--- config.mk ---
export PLATFORM = asap7
export DESIGN_NAME = kernel_window_scheduler
export DESIGN_NICKNAME = d
export VERILOG_FILES = /design/src/rtl/kernel_pkg.sv /design/src/rtl/kernel_tap_bound.sv /design/src/rtl/kernel_window_scheduler.sv
export SDC_FILE = /design/constraint.sdc
export NUM_CORES = 1
export LEC_CHECK = 0
export BUFFER_PORTS_ARGS = -buffer_cell BUFx2_ASAP7_75t_R
export CORE_MARGIN = 2
export CORE_UTILIZATION = 51
export CORNER = TC
export DETAILED_ROUTE_END_ITERATION = 8
export PLACE_DENSITY = 0.72
export SYNTH_ARGS = -nofsm -noshare
export SYNTH_HDL_FRONTEND = slang
export SYNTH_SLANG_ARGS = --single-unit
--- constraint.sdc ---
# times in ps, capacitances in fF
create_clock -name clk -period 740 [get_ports clk]
set_input_delay 37 -clock clk [delete_from_list [all_inputs] [get_ports clk]]
set_output_delay 37 -clock clk [all_outputs]
set_load 2 [all_outputs]
--- src/rtl/kernel_pkg.sv ---
// Shared types for the kernel window scheduler: FSM state encoding and counter widths.
// Optional feature macro used by the datapath: KERNEL_EDGE_CLAMP_EN.
package kernel_pkg;

    typedef enum logic [1:0] {
        ST_IDLE = 2'd0,
        ST_RUN  = 2'd1,
        ST_DONE = 2'd2
    } state_e;

    localparam int TAP_IDX_W = 6;
    // Per-axis window counter runs 0..K-1; K is at most 7.
    localparam int CNT_W = 3;

endpackage

--- src/rtl/kernel_tap_bound.sv ---
// One axis of tap generation: centre + offset, bounds check and optional edge clamp.
// Define KERNEL_EDGE_CLAMP_EN to clamp the tap into [0, LIMIT-1]; otherwise the raw sum is truncated.
module kernel_tap_bound
    import kernel_pkg::*;
#(
    parameter int ADDR_W = 8,
    parameter int LIMIT  = 16,
    parameter int R      = 1
) (
    input  logic [ADDR_W-1:0] ctr_i,
    input  logic [CNT_W-1:0]  cnt_i,
    output logic [ADDR_W-1:0] tap_o,
    output logic              oob_o
);

    localparam logic signed [ADDR_W:0] R_S   = (ADDR_W+1)'(R);
    localparam logic signed [ADDR_W:0] LIM_S = (ADDR_W+1)'(LIMIT);

    logic signed [ADDR_W:0] off_s;
    logic signed [ADDR_W:0] raw_s;
    logic                   under;
    logic                   over;

    // Counter 0..K-1 maps to offset -R..+R; one extra bit keeps the sum signed.
    assign off_s = $signed({{(ADDR_W+1-CNT_W){1'b0}}, cnt_i}) - R_S;
    assign raw_s = $signed({1'b0, ctr_i}) + off_s;
    assign under = raw_s[ADDR_W];
    assign over  = (raw_s >= LIM_S);
    assign oob_o = under | over;

`ifdef KERNEL_EDGE_CLAMP_EN
    assign tap_o = under ? '0 : (over ? ADDR_W'(LIMIT - 1) : raw_s[ADDR_W-1:0]);
`else
    assign tap_o = raw_s[ADDR_W-1:0];
`endif

endmodule

--- src/rtl/kernel_window_scheduler.sv ---
// Sweeps every pixel centre in raster order and emits its KxK window taps over a valid/ready port.
// Optional edge clamping of tap coordinates is enabled by defining KERNEL_EDGE_CLAMP_EN.
module kernel_window_scheduler
    import kernel_pkg::*;
#(
    parameter int IMG_W  = 16,
    parameter int IMG_D  = 16,
    parameter int K      = 3,
    parameter int ADDR_W = 8
) (
    input  logic                 clk,
    input  logic                 rst,
    input  logic                 start,
    input  logic                 abort,
    output logic                 tap_valid,
    input  logic                 tap_ready,
    output logic [ADDR_W-1:0]    tap_x,
    output logic [ADDR_W-1:0]    tap_y,
    output logic [ADDR_W-1:0]    ctr_x,
    output logic [ADDR_W-1:0]    ctr_y,
    output logic [TAP_IDX_W-1:0] tap_idx,
    output logic                 tap_oob,
    output logic                 tap_last,
    output logic                 busy,
    output logic                 done,
    output logic [1:0]           dbg_state_o
);

    // Tap handshake: a tap transfers on a rising edge where tap_valid && tap_ready;
    // while tap_valid && !tap_ready every tap output holds. abort wins over a transfer.

    localparam int R = (K - 1) / 2;
    localparam logic [ADDR_W-1:0] LAST_X  = ADDR_W'(IMG_W - 1);
    localparam logic [ADDR_W-1:0] LAST_Y  = ADDR_W'(IMG_D - 1);
    localparam logic [CNT_W-1:0]  LAST_DK = CNT_W'(K - 1);

    state_e                 state_q, state_d;
    logic [ADDR_W-1:0]      ctr_x_q, ctr_x_d;
    logic [ADDR_W-1:0]      ctr_y_q, ctr_y_d;
    logic [CNT_W-1:0]       dx_q, dx_d;
    logic [CNT_W-1:0]       dy_q, dy_d;
    logic [TAP_IDX_W-1:0]   idx_q, idx_d;

    logic                   run;
    logic                   win_last;
    logic [ADDR_W-1:0]      raw_x, raw_y;
    logic                   oob_x, oob_y;

    assign run      = (state_q == ST_RUN);
    assign win_last = (dx_q == LAST_DK) && (dy_q == LAST_DK);

    kernel_tap_bound #(.ADDR_W(ADDR_W), .LIMIT(IMG_W), .R(R)) u_bound_x (
        .ctr_i (ctr_x_q),
        .cnt_i (dx_q),
        .tap_o (raw_x),
        .oob_o (oob_x)
    );

    kernel_tap_bound #(.ADDR_W(ADDR_W), .LIMIT(IMG_D), .R(R)) u_bound_y (
        .ctr_i (ctr_y_q),
        .cnt_i (dy_q),
        .tap_o (raw_y),
        .oob_o (oob_y)
    );

    always_ff @(posedge clk or posedge rst) begin
        if (rst) begin
            state_q <= ST_IDLE;
            ctr_x_q <= '0;
            ctr_y_q <= '0;
            dx_q    <= '0;
            dy_q    <= '0;
            idx_q   <= '0;
        end else begin
            state_q <= state_d;
            ctr_x_q <= ctr_x_d;
            ctr_y_q <= ctr_y_d;
            dx_q    <= dx_d;
            dy_q    <= dy_d;
            idx_q   <= idx_d;
        end
    end

    always_comb begin
        state_d = state_q;
        ctr_x_d = ctr_x_q;
        ctr_y_d = ctr_y_q;
        dx_d    = dx_q;
        dy_d    = dy_q;
        idx_d   = idx_q;
        case (state_q)
            ST_IDLE: begin
                if (start) begin
                    state_d = ST_RUN;
                    ctr_x_d = '0;
                    ctr_y_d = '0;
                    dx_d    = '0;
                    dy_d    = '0;
                    idx_d   = '0;
                end
            end
            ST_RUN: begin
                if (abort) begin
                    state_d = ST_IDLE;
                    ctr_x_d = '0;
                    ctr_y_d = '0;
                    dx_d    = '0;
                    dy_d    = '0;
                    idx_d   = '0;
                end else if (tap_ready) begin
                    if (win_last) begin
                        dx_d  = '0;
                        dy_d  = '0;
                        idx_d = '0;
                        if (ctr_x_q == LAST_X) begin
                            ctr_x_d = '0;
                            if (ctr_y_q == LAST_Y) begin
                                ctr_y_d = '0;
                                state_d = ST_DONE;
                            end else begin
                                ctr_y_d = ctr_y_q + 1'b1;
                            end
                        end else begin
                            ctr_x_d = ctr_x_q + 1'b1;
                        end
                    end else begin
                        idx_d = idx_q + 1'b1;
                        if (dx_q == LAST_DK) begin
                            dx_d = '0;
                            dy_d = dy_q + 1'b1;
                        end else begin
                            dx_d = dx_q + 1'b1;
                        end
                    end
                end
            end
            ST_DONE: state_d = ST_IDLE;
            default: state_d = ST_IDLE;
        endcase
    end

    // Tap coordinate/flag outputs read as zero whenever no tap is being offered.
    assign tap_valid   = run;
    assign tap_x       = run ? raw_x : '0;
    assign tap_y       = run ? raw_y : '0;
    assign tap_oob     = run & (oob_x | oob_y);
    assign tap_last    = run & win_last;
    assign ctr_x       = ctr_x_q;
    assign ctr_y       = ctr_y_q;
    assign tap_idx     = idx_q;
    assign busy        = run;
    assign done        = (state_q == ST_DONE);
    assign dbg_state_o = state_q;

endmodule

* After elaboration in Yosys (flattened, before gate mapping)
Cells that the tools add are included.
** Word-level totals
- Logic and storage cells :: 79
- Output and inout port bits :: 45
- Memories :: 0
- Memory bits (read-only) :: 0
- Memory bits (writable) :: 0
- Bits of input ports :: 5
- Bits in latches :: 0
- Register bits after elaboration :: 30
** Operators by class
- Add/subtract/negate cells :: 9
- Reductions and logical operators :: 8
- Bitwise logic cells :: 5
- Magnitude comparators :: 2
- Divide/modulo/power cells :: 0
- Equality and inequality tests :: 12
- Multipliers :: 0
- Shift operators :: 0
- Multiplexer cells :: 37
** Operators with widths (number)
- 2-to-1 mux 8 bit :: 12
- one-hot mux 8 bit (2 select lines) :: 2
- 2-to-1 mux 3 bit :: 9
- 2-to-1 mux 6 bit :: 4
- adder 9 bit :: 2
- >= comparator 9 x 6 -> 1 bit (second input constant) :: 2
- adder 8 x 1 -> 8 bit (second input constant) :: 2
- == test 8 x 4 -> 1 bit (second input constant) :: 2
- 2-to-1 mux 2 bit :: 6
- one-hot mux 3 bit (2 select lines) :: 2
- one-hot mux 6 bit (2 select lines) :: 1
- AND reduction 5 bit :: 2
- inequality test 3 x 2 -> 1 bit (second input constant) :: 3
- AND reduction 4 bit :: 2
- subtractor 3 x 1 -> 4 bit (second input constant) :: 2
- adder 3 x 1 -> 3 bit (second input constant) :: 2
- adder 6 x 1 -> 6 bit (second input constant) :: 1
- == test 3 x 2 -> 1 bit (second input constant) :: 2
- inequality test 4 x 2 -> 1 bit (second input constant) :: 1
- one-hot mux 2 bit (2 select lines) :: 1
- inequality test 3 bit (second input constant) :: 1
- bitwise OR 1 bit :: 3
- AND reduction 3 bit :: 1
- bitwise AND 1 bit :: 2
- other kinds (6) :: 6

* Depth between registers and ports, before layout
Gate-level depths: netlist of the first run.
- Depth in word-level cells :: 7
- Depth in mapped cells :: 11
- Mapped depth without buffers :: 10

* Hierarchy
A second synthesis of the first run with hierarchy kept.
** Second synthesis, totals
- Cells, all modules :: 307
- Area total of the unflattened synthesis :: 39.497 sq um
** By module, submodules not included
- kernel_window_scheduler :: instances 1, area each 29.320 sq um, cells each 227, seq. area each 11.372 sq um
- kernel_tap_bound :: instances 2, area each 5.088 sq um, cells each 40, seq. area each 0.000 sq um

* Worst setup path after synthesis of the first run
Ideal clock, no wire load.
- Path type :: reg2out
- Start point :: register dy_q[0]
- End point :: output tap_oob
- Data required time :: 703.0 ps
- Data arrival time :: 421.2 ps
- Stages on the path, launching flop included :: 11
- Buffers on the path :: 1
- Slack :: 281.8 ps
- Path through :: DFFASRHQNx1 > BUFx2 > XNOR2x2 > FAx1 > FAx1 > INVx1 > AND2x2 > AO21x1 > XNOR2x2 > OR4x1 > OA31x2
** Between the ends
- Cells in the longest elaborated chain, start to end :: 6
** RTL lines
- start, declared :: RTL line kernel_window_scheduler.sv:41 : logic [CNT_W-1:0] dy_q, dy_d;
- start signal, assigned :: RTL line kernel_window_scheduler.sv:79 : dy_q <= dy_d;
- subtractor 3 x 1 -> 4 bit * :: RTL line kernel_tap_bound.sv:25 : assign off_s = $signed({{(ADDR_W+1-CNT_W){1'b0}}, cnt_i}) - R_S;
- adder 9 bit * :: RTL line kernel_tap_bound.sv:26 : assign raw_s = $signed({1'b0, ctr_i}) + off_s;
- >= comparator 9 x 6 -> 1 bit :: RTL line kernel_tap_bound.sv:28 : assign over = (raw_s >= LIM_S);
- bitwise OR 1 bit * :: RTL line kernel_tap_bound.sv:29 : assign oob_o = under | over;
- bitwise OR 1 bit * :: RTL line kernel_window_scheduler.sv:146 : assign tap_oob = run & (oob_x | oob_y);
- bitwise AND 1 bit * :: RTL line kernel_window_scheduler.sv:146
- end, declared :: RTL line kernel_window_scheduler.sv:22 : output logic tap_oob,
Mark *: on every way between the ends. The rest lies on a longest branch, timed or not.

* Final worst setup path of the first run
Ends and elaborated chain as after synthesis.

==> impl_results.md, run 1 <==
- Post-Syn Instances: 306
- Root Driver: BUFx2
- Routed WL per cell: about 1.9 um
- Gpl congestion: around 0.6
- Layout fillers: 429
- H-tree levels: 2
- Via Count: between 2000 and 3000
- Post-CTS Resized: 0
- Area delta synth->final: 13.6%
- GR Overflow Total: 0
- Initial Util: between 50 and 60%
- CP endpoint kind: output pin
- Number of synthesized register bits: 30
- Worst endpoint required time: 703 ps
- Die W: 12.8 um
- Dpl hpwl: about 650 um
- Die H: 12.8 um
- Wire length on M2: 332 um
- Max Fclk: 1790 MHz
- Critical path type: reg2out
- RSZ-0062 raised after global routing: false
- Total power: 435 uW
- Top-area cell type share of the netlist area: 29.1%
- PwrDens: 9780 nW/um^2
- All-Layer GR Usage: 6.16%
- Commonest non-fill, non-tap cell in the layout: BUFx2
- Port bufs: 49
- Max Slew Vio Count: 0
- M4 wire length: 86 um
- Clock Path Buffers: 2
- CORE AREA: 72.8 um^2
- CTS Hold Buffers Added: 0
- Post-CTS Repair Setup Buffers: 0
- Main synth FF type: DFFASRHQNx1
- Iter 0 DRT Violations: 105
- Largest net degree at the start of global routing: 31
- M3 wire len: 396 um
- Main area contributors after synthesis: DFFASRHQNx1 (29%), XNOR2x2 (8.2%), AND2x2 (5.6%)
- TNS Setup: 0 ps
- Most frequent cells in the layout: BUFx2 (55), INVx1 (32), DFFASRHQNx1 (30), TIEHIx1 (30), AND2x2 (25)
- Yosys warns: 1
- Ant diodes: 0
- CP startpoint: dy_q[0]
- Avg Inst Size Synth: 0.128 um^2
- Worst-path clk slew: 30 ps
- CTS tree: done
- Number of remaining DRC errors: 0
- Min cycle time layout: 558 ps
- Final nets: roughly 380
- Largest area contributor in the netlist: DFFASRHQNx1
- Endpoints failing hold: 0
- DRT Pass-1 Iters: 4
- Detail Route Antenna Nets: 0
- Max stage delay cell, worst path: DFFASRHQNx1
- Crit-path cells: XNOR2x2, FAx1, FAx1, INVx1, AND2x2, AO21x1, XNOR2x2, OR4x1, OA31x2, BUFx2
- Core Util, Final: around 60%
- Io pins: 50
- Slew headroom: 18.0%
- Number of global-route vias before repair: about 2700
- FF-to-FF Start: dy_q[0]
- Final WL: 836 um
- Clock sink count: 30
- Worst setup SP type: register
- Register area share after synthesis: about 29%
- Leak: roughly 33 nW
- Hold WS: 48.3 ps
- Worst skew pair latency: just over 50 ps
- Total die area: 163 um^2
- Cell area after synthesis: between 30 and 40 um^2
- Total CTS buffers: 5
- # setup viols final: 0
- Skew final: 5.71 ps
- Row count: 31
- Min-Delay Path Class: in2async
- Arrival time worst endpoint: 521 ps
- Max Cap Viol: 0
- Share of post-route cells with drive strength above 1: 38.5%
- Worst VDD drop: 0.00305 V
- Ys async rst share: 100%
- Synth cell types: 40
- Worst path max stage delay: 119 ps
- Status: completed
- First-pass GRT wire length: 1.34 mm
- Period Utilization, post-route: 75.4%
- Worst Path Max Fanout: 15
- Slew @ Worst Pin: 262 ps
- Vias/cell: 6.70
[cell type report]
type	instances	area (um^2)	area share, %
Clock buffer	8	0.816	1.84
Inverter	37	1.78	4.00
Multi-Input combinational cell	215	23.8	53.5
Sequential cell	30	11.4	25.6
Tap cell	62	1.81	4.07
Tie cell	30	1.31	2.95
Timing Repair Buffer	49	3.57	8.03
[cell usage after synthesis (all sizes together) (5+ instances only)]
| cell type | count |
|---|---|
| AND2 | 26 |
| AND3 | 23 |
| AND4 | 5 |
| AND5 | 5 |
| AO21 | 23 |
| AOI21 | 8 |
| BUF | 23 |
| DFFASRHQN | 30 |
| INV | 37 |
| NAND2 | 16 |
| NOR2 | 7 |
| OA21 | 14 |
| OA211 | 5 |
| OAI21 | 6 |
| OR2 | 6 |
| OR3 | 16 |
| OR4 | 9 |
| XNOR2 | 22 |
[cells by family (layout without fill, tap and decap cells)]
family                   Yosys count  count (layout)  synth area share, %
AO/OA/AOI/OAI                     65              65                 18.1
XOR/XNOR                          24              24                 9.91
adder cells (fa/ha/maj)            4               4                 2.09
buffers and inverters             60              94                 10.0
flip-flops                        30              30                 29.1
other                              1              30                0.112
AND/OR/NAND/NOR                  122             122                 30.7
[registers in the layout, indices dropped and copies added (netlist names)]
| register | cells |
|---|---|
| dy_q | 3 |
| ctr_x | 8 |
| tap_idx | 6 |
| dbg_state_o | 2 |
| ctr_y | 8 |
| dx_q | 3 |
[per-stage QoR]
step	cell area [um^2]	std cells	setup WS, ps
2_1_floorplan	40.4	335	282
3_3_place_gp	43.7	423	250
3_5_place_dp	43.7	423	244
4_1_cts	44.5	431	181
5_1_grt	44.5	431	160
6_report	44.5	431	182
[worst max-delay path: cells and delay by family, from the launching register on]
family                   cells  cell delay [ps]
XOR/XNOR                     2               93
AND/OR/NAND/NOR              2               63
AO/OA/AOI/OAI                2               45
buffers and inverters        2               40
flip-flops                   1              119
adder cells (fa/ha/maj)      2              108
[path summary, 6_finish.rpt]
| check | slack (ps) | endpoint | depth (start not counted) |
|---|---|---|---|
| hold reg to reg | 74 | tap_idx[4] | 2 |
| setup reg to reg | 359 | ctr_x[6] | 6 |
| max in group asynchronous | 648 | ctr_y[5] | 2 |
| setup / recovery | 182 | tap_oob | 10 |
| min in group clk | 51 | ctr_y[2] | 5 |
| hold / removal | 48 | dbg_state_o[0] | 2 |
[layer usage]
layer	up-vias	GRT usage [%]	share of wire, %
M7	-	0	0
M5	0	1.39	2.4
M1	1119	-	-
M6	0	0	0
M4	29	2.32	10
M3	164	11.9	47
M2	1575	14.3	40
[power breakdown]
group | internal, mW | switching (mW) | total, mW
Combinational | 0.169 | 0.153 | 0.322
Clock | 0.0183 | 0.0168 | 0.0351
Sequential | 0.0498 | 0.0278 | 0.0775
Total | 0.237 | 0.198 | 0.435
Power figures use the tool's default switching activity.
==> run 2: changes to the inputs <==
--- a/config.mk
+++ b/config.mk
@@ -10,7 +10,7 @@
 export CORE_UTILIZATION = 51
 export CORNER = TC
 export DETAILED_ROUTE_END_ITERATION = 8
-export PLACE_DENSITY = 0.72
+export PLACE_DENSITY = 0.75
 export SYNTH_ARGS = -nofsm -noshare
 export SYNTH_HDL_FRONTEND = slang
 export SYNTH_SLANG_ARGS = --single-unit
==> constraint.sdc (replaced) <==
# times in ps, capacitances in fF
create_clock -name clk -period 500 [get_ports clk]
set_input_delay 25 -clock clk [delete_from_list [all_inputs] [get_ports clk]]
set_output_delay 25 -clock clk [all_outputs]
set_load 2 [all_outputs]
==> impl_results.md, run 2 (synthesis gave the netlist of run 1 again) <==
- Status: completed
- CP most frequent cell: XNOR2x2
- Number of global-route vias before repair: 2676 (-0.56%)
- Final nets: 392 (+4.0%)
- Total CTS buffers: 5 (unchanged)
- H-tree levels: 2 (unchanged)
- Period Utilization, post-route: a little over nine tenths
- TNS Setup: 0 ps (unchanged)
- Total die area: 163 um^2 (unchanged)
- Clk network pwr share: 7.9% (-0.2 points)
- Detail Route Antenna Nets: 0 (unchanged)
- Min-Delay Path Class: in2async
- Area delta synth->final: 17.1%
- Root Driver: BUFx2
- Die W: 12.8 um (unchanged)
- Final Non-Filler Cells: 446 (+3.5%)
- Skew final: 4.77 ps (-0.931 ps)
- Share of post-route cells with drive strength above 1: 40.9% (+2.4 points)
- R2R depth: 7 (+1)
- Worst skew pair latency: 52 ps (about the same)
- Worst setup SP type: register
- Commonest non-fill, non-tap cell in the layout: BUFx2
- Hold WS: 35.5 ps (-12.8 ps)
- Via Count: 2986 (+3.4%)
- Worst-path clk slew: 32 ps (+2 ps)
- Dpl hpwl: 629 um (-3.1%)
- Dpl ws: 55.3 ps (-188 ps)
- Io pins: 50 (unchanged)
- Die H: 12.8 um (unchanged)
- CORE AREA: 72.8 um^2 (unchanged)
- GR Overflow Total: 0 (unchanged)
- Crit-path cells: BUFx4f, NAND2x1, XNOR2x2, FAx1, AND5x1, AO21x1, XNOR2x2, OR4x1, OA31x2, BUFx2
- FF-to-FF Start: dy_q[0]
- CTS Hold Buffers Added: 0 (unchanged)
- Worst VDD drop: 0.00443 V (+45%)
- Slew @ Worst Pin: 261 ps (-1.92 ps)
- Worst Path Max Fanout: 12 (-3)
- Endpoints failing hold: 0 (unchanged)
- Routed WL per cell: 1.85 um (-4.9%)
- Leak: 35.4 nW (+7.0%)
- Setup ws final: 15.3 ps (-167 ps)
- First-pass GRT wire length: 1.33 mm (-0.37%)
- Area occupied by multi-input gates: 23.8 um^2 (unchanged)
- Reg2reg setup slack: 135 ps (-224 ps)
- DRT Pass-1 Iters: 4 (unchanged)
- Largest net degree at the start of global routing: 31 (unchanged)
- Layout fillers: 430 (+0.23%)
- Slew headroom: 18.6% (+0.60 points)
- Critical path type: reg2out
- Int Pwr: 371 uW (+56%)
- CP startpoint: dy_q[0]
- Worst endpoint required time: 475 ps (-228 ps)
- Port bufs: 49 (unchanged)
- Gpl congestion: 0.588 (-1.2%)
- # setup viols final: 0 (unchanged)
- Max Slew Vio Count: 0 (unchanged)
- Clock Path Buffers: 2 (unchanged)
- Row count: 31 (unchanged)
- Crit Reg-Reg Endpoint: ctr_x[6]
- FF/Latch Area: 11.4 um^2 (unchanged)
- Logic pwr share: 77.1% (+3.0 points)
- Ant diodes: 0 (unchanged)
- Sw frac: 44.7% (-0.78 points)
- NetSw: 300 uW (+52%)
- Post-placement cell count: 427 (+0.95%)
- Reg power frac: 15.0% (-2.8 points)
- Clock sink count: 30 (unchanged)
- Iter 0 DRT Violations: 71 (-32%)
- All-Layer GR Usage: 6.12% (-0.032 points)
- Min cycle time layout: 485 ps
- Max Cap Viol: 0 (unchanged)
- Initial Util: 53.8% (unchanged)
- CP endpoint kind: output pin
- Max stage delay cell, worst path: DFFASRHQNx1
- Worst path max stage delay: 79 ps (-40 ps)
- Most frequent cells in the layout: BUFx2 (54), INVx1 (32), DFFASRHQNx1 (30), TIEHIx1 (30), AND2x2 (25)
- PwrDens: 14600 nW/um^2 (+50%)
- CTS tree: done
- Number of remaining DRC errors: 0 (unchanged)
- Max Fclk: 2060 MHz
- Final WL: 823 um (-1.6%)
- Vias/cell: 6.70 (about the same)
- Arrival time worst endpoint: 460 ps (-61 ps)
==> run 2: cell count changes in the layout (fill, tap and decap cells not counted) <==
cell | before | now
BUFx3 | 0 | 14
BUFx2 | 55 | 54
INVx4 | 1 | 2
BUFx4f | 0 | 1
==> run 2: final cells by class <==
class | count | share of cell area [%]
flip-flops and latches | 30 | 24.8
clock inverters | 1 | 0.191
multi-input cells | 215 | 52.0
clock buffers | 7 | 1.62
tie cells | 30 | 2.86
inverters | 37 | 3.88
well taps | 62 | 3.95
repair buffers | 64 | 10.7
==> run 2: power by group through the flow <==
stage	Sequential, mW	Clock (mW)	Combinational (mW)
2_1_floorplan	0.0896	0	0.432
3_5_place_dp	0.106	0	0.494
5_1_grt	0.103	0.0562	0.544
4_1_cts	0.103	0.0535	0.501
3_3_place_gp	0.106	0	0.492
6_report	0.101	0.0526	0.517
==> run 2: through the flow <==
| stage | total power [mW] | cell area, um^2 | utilization, % |
|---|---|---|---|
| CTS | 0.657 | 45.0 | 61.9 |
| detailed placement | 0.600 | 44.0 | 60.5 |
| global placement | 0.597 | 44.0 | 60.5 |
| finish | 0.670 | 45.8 | 63.0 |
| global route | 0.703 | 45.8 | 63.0 |
| floorplan | 0.522 | 40.4 | - |
==> run 2: worst max path at each step <==
stage	to	slack, ps	cells after the start
3_3_place_gp	tap_oob	59	10
4_1_cts	tap_oob	1	10
6_report	tap_oob	15	10
2_1_floorplan	tap_oob	54	10
5_1_grt	tap_oob	-3	10
3_5_place_dp	tap_oob	55	10
==> run 2: routing by layer <==
layer	routed length, um	part of all wire [%]	up-vias	global-route usage [%]
M7	0	0	-	0
M6	0	0	0	0
M5	19	2.3	0	1.36
M4	92	11	27	2.49
M3	381	46	177	11.4
M2	329	40	1631	14.7
M1	-	-	1151	-
==> run 2: timing repair <==
| action | 4_1_cts | 5_1_grt |
|---|---|---|
| endpoints found under the hold margin | 0 | 0 |
| pin swaps | 1 | 4 |
| setup endpoints to repair | 1 | 1 |
| setup buffers | 2 | 9 |
| gates resized for setup | 0 | 1 |
==> run 2: critical path, delay by kind of cell (launching register included) <==
family / cells / cell delay, ps
xor+xnor: 2 / 76
buf+inv: 2 / 60
compound gates: 2 / 43
fa+ha+maj: 1 / 41
flops: 1 / 79
simple gates: 3 / 108
==> run 3: changes to the inputs <==
--- a/config.mk
+++ b/config.mk
@@ -11,6 +11,7 @@
 export CORNER = TC
 export DETAILED_ROUTE_END_ITERATION = 8
 export PLACE_DENSITY = 0.75
+export SETUP_SLACK_MARGIN = 20.0
 export SYNTH_ARGS = -nofsm -noshare
 export SYNTH_HDL_FRONTEND = slang
 export SYNTH_SLANG_ARGS = --single-unit
==> impl_results.md, run 3 (synthesis gave the netlist of run 1 again) <==
- Number of remaining DRC errors: 0 (unchanged)
- Dpl ws: 55.3 ps (unchanged)
- Crit-path cells: BUFx3, XNOR2x2, FAx1, FAx1, BUFx3, AND3x1, NOR2x1, XNOR2x2, OR4x1, OA31x2, BUFx3
- Die H: 12.8 um (unchanged)
- Max Slew Vio Count: 0 (unchanged)
- Gpl congestion: 0.588 (unchanged)
- Worst path max stage delay: 74 ps (-5 ps)
- Final nets: 391 (-0.26%)
- Iter 0 DRT Violations: 83 (+17%)
- Leak: 35.3 nW (-0.29%)
- Io pins: 50 (unchanged)
- RSZ-0062 raised after global routing: true
- CP endpoint kind: output pin
- Total CTS buffers: 5 (unchanged)
- Via Count: 2955 (-1.0%)
- CP most frequent cell: BUFx3
- GR Overflow Total: 0 (unchanged)
- Critical path type: reg2out
- Ant diodes: 0 (unchanged)
- Worst VDD drop: 0.00444 V (+0.33%)
- Total power: 673 uW (+0.42%)
- Area delta synth->final: 16.9% (about the same)
- Largest net degree at the start of global routing: 31 (unchanged)
- Min cycle time layout: 478 ps (-6.95 ps)
- # setup viols final: 0 (unchanged)
- Worst endpoint required time: 475 ps (about the same)
- Endpoints failing hold: 0 (unchanged)
- Worst-path clk slew: 31 ps (about the same)
- DRT Pass-1 Iters: 4 (unchanged)
- Max stage delay cell, worst path: DFFASRHQNx1
- Setup ws final: 22.2 ps (+6.95 ps)
- Worst Path Max Fanout: 4 (-8)
- Slew @ Worst Pin: 262 ps (+1.93 ps)
- Skew final: 4.28 ps (-0.493 ps)
- TNS Setup: 0 ps (unchanged)
- Commonest non-fill, non-tap cell in the layout: BUFx2
- Dpl hpwl: 629 um (unchanged)
- Share of post-route cells with drive strength above 1: 40.7% (-0.15 points)
- Layout fillers: 438 (+1.9%)
- Vias/cell: 6.64 (-0.82%)
- Worst skew pair latency: 52 ps (about the same)
- Most frequent cells in the layout: BUFx2 (53), INVx1 (32), DFFASRHQNx1 (30), TIEHIx1 (30), AND2x2 (25)
- Number of global-route vias before repair: 2709 (+1.2%)
- Die W: 12.8 um (unchanged)
- Port bufs: 49 (unchanged)
- Detail Route Antenna Nets: 0 (unchanged)
- Status: completed
- Min-Delay Path Class: in2async
- Worst setup SP type: register
- Max Cap Viol: 0 (unchanged)
- All-Layer GR Usage: 6.17% (+0.042 points)
- Arrival time worst endpoint: 453 ps (-7 ps)
- Total die area: 163 um^2 (unchanged)
- Row count: 31 (unchanged)
- Root Driver: BUFx2
- First-pass GRT wire length: 1.34 mm (+0.83%)
- Initial Util: 53.8% (unchanged)
- PwrDens: 14700 nW/um^2 (+0.51%)
- Period Utilization, post-route: 95.6% (-1.4 points)
- Final WL: 828 um (+0.61%)
- Max Fclk: 2090 MHz (+1.5%)
- CTS tree: done
- Routed WL per cell: 1.86 um (+0.83%)
- Clock sink count: 30 (unchanged)
- H-tree levels: 2 (unchanged)
- CTS Hold Buffers Added: 0 (unchanged)
- CORE AREA: 72.8 um^2 (unchanged)
- Clock Path Buffers: 2 (unchanged)
- Slew headroom: 18.0% (-0.60 points)
[run 3: cell types whose count changed in the layout (fill, tap and decap cells not counted), sizes merged]
cell	change
BUF	-1
[run 3: metal layers]
layer  global-route usage [%]  vias up  share of wire (%)  routed length, um
M1                          -     1149                  -                  -
M2                       14.7     1610                 40                332
M3                       11.5      170                 47                389
M4                       2.61       26                 11                 90
M5                       1.26        0                1.8                 15
M6                          0        0                  0                  0
M7                          0        -                  0                  0
[run 3: timing repair]
item,4_1_cts,5_1_grt
setup buffers,6,4
resized for setup,0,3
endpoints found under the setup margin,1,1
pin swaps,2,7
[run 3: worst paths after layout]
kind                            cells after the start  slack (ps)        from        endpoint
worst max register to register                      6         143     dy_q[2]        ctr_x[6]
worst min register to register                      2          75  tap_idx[4]      tap_idx[4]
min in group clk                                    5          37       abort        ctr_y[2]
max in group asynchronous                           2         420         rst        ctr_y[5]
worst min-delay path                                2          36         rst  dbg_state_o[0]
worst max-delay path                               11          22     dy_q[0]         tap_oob
[run 3: critical path: cells and delay by family (launching register included)]
family / cells / cell delay (ps)
xor+xnor: 2 / 74
fa+ha+maj: 2 / 85
flops: 1 / 74
compound gates: 1 / 25
simple gates: 3 / 66
buf+inv: 3 / 77
[run 3: power breakdown]
| group | switching [mW] | internal [mW] |
|---|---|---|
| clock | 0.0265 | 0.0261 |
| combinational | 0.247 | 0.273 |
| sequential | 0.0268 | 0.0735 |
[run 3: metrics by stage]
| step | hold WS [ps] | area (um^2) | cells | utilization, % |
|---|---|---|---|---|
| 2_1_floorplan | 62.4 | 40.4 | 335 | - |
| 4_1_cts | 36.2 | 45.4 | 441 | 62.3 |
| 3_5_place_dp | 76.5 | 44.0 | 427 | 60.5 |
| 5_1_grt | 35.7 | 45.8 | 445 | 62.9 |
| 3_3_place_gp | 74.5 | 44.0 | 427 | 60.5 |
| 6_report | 36.5 | 45.8 | 445 | 62.9 |
[run 3: final cells by class]
type	instances	area, um^2	share of cell area (%)
multi-input combinational	215	23.8	52.0
sequential	30	11.4	24.8
timing repair buffer	63	4.87	10.6
tap	62	1.81	3.95
inverter	37	1.78	3.89
tie	30	1.31	2.87
clock buffer	7	0.744	1.62
clock inverter	1	0.0875	0.191
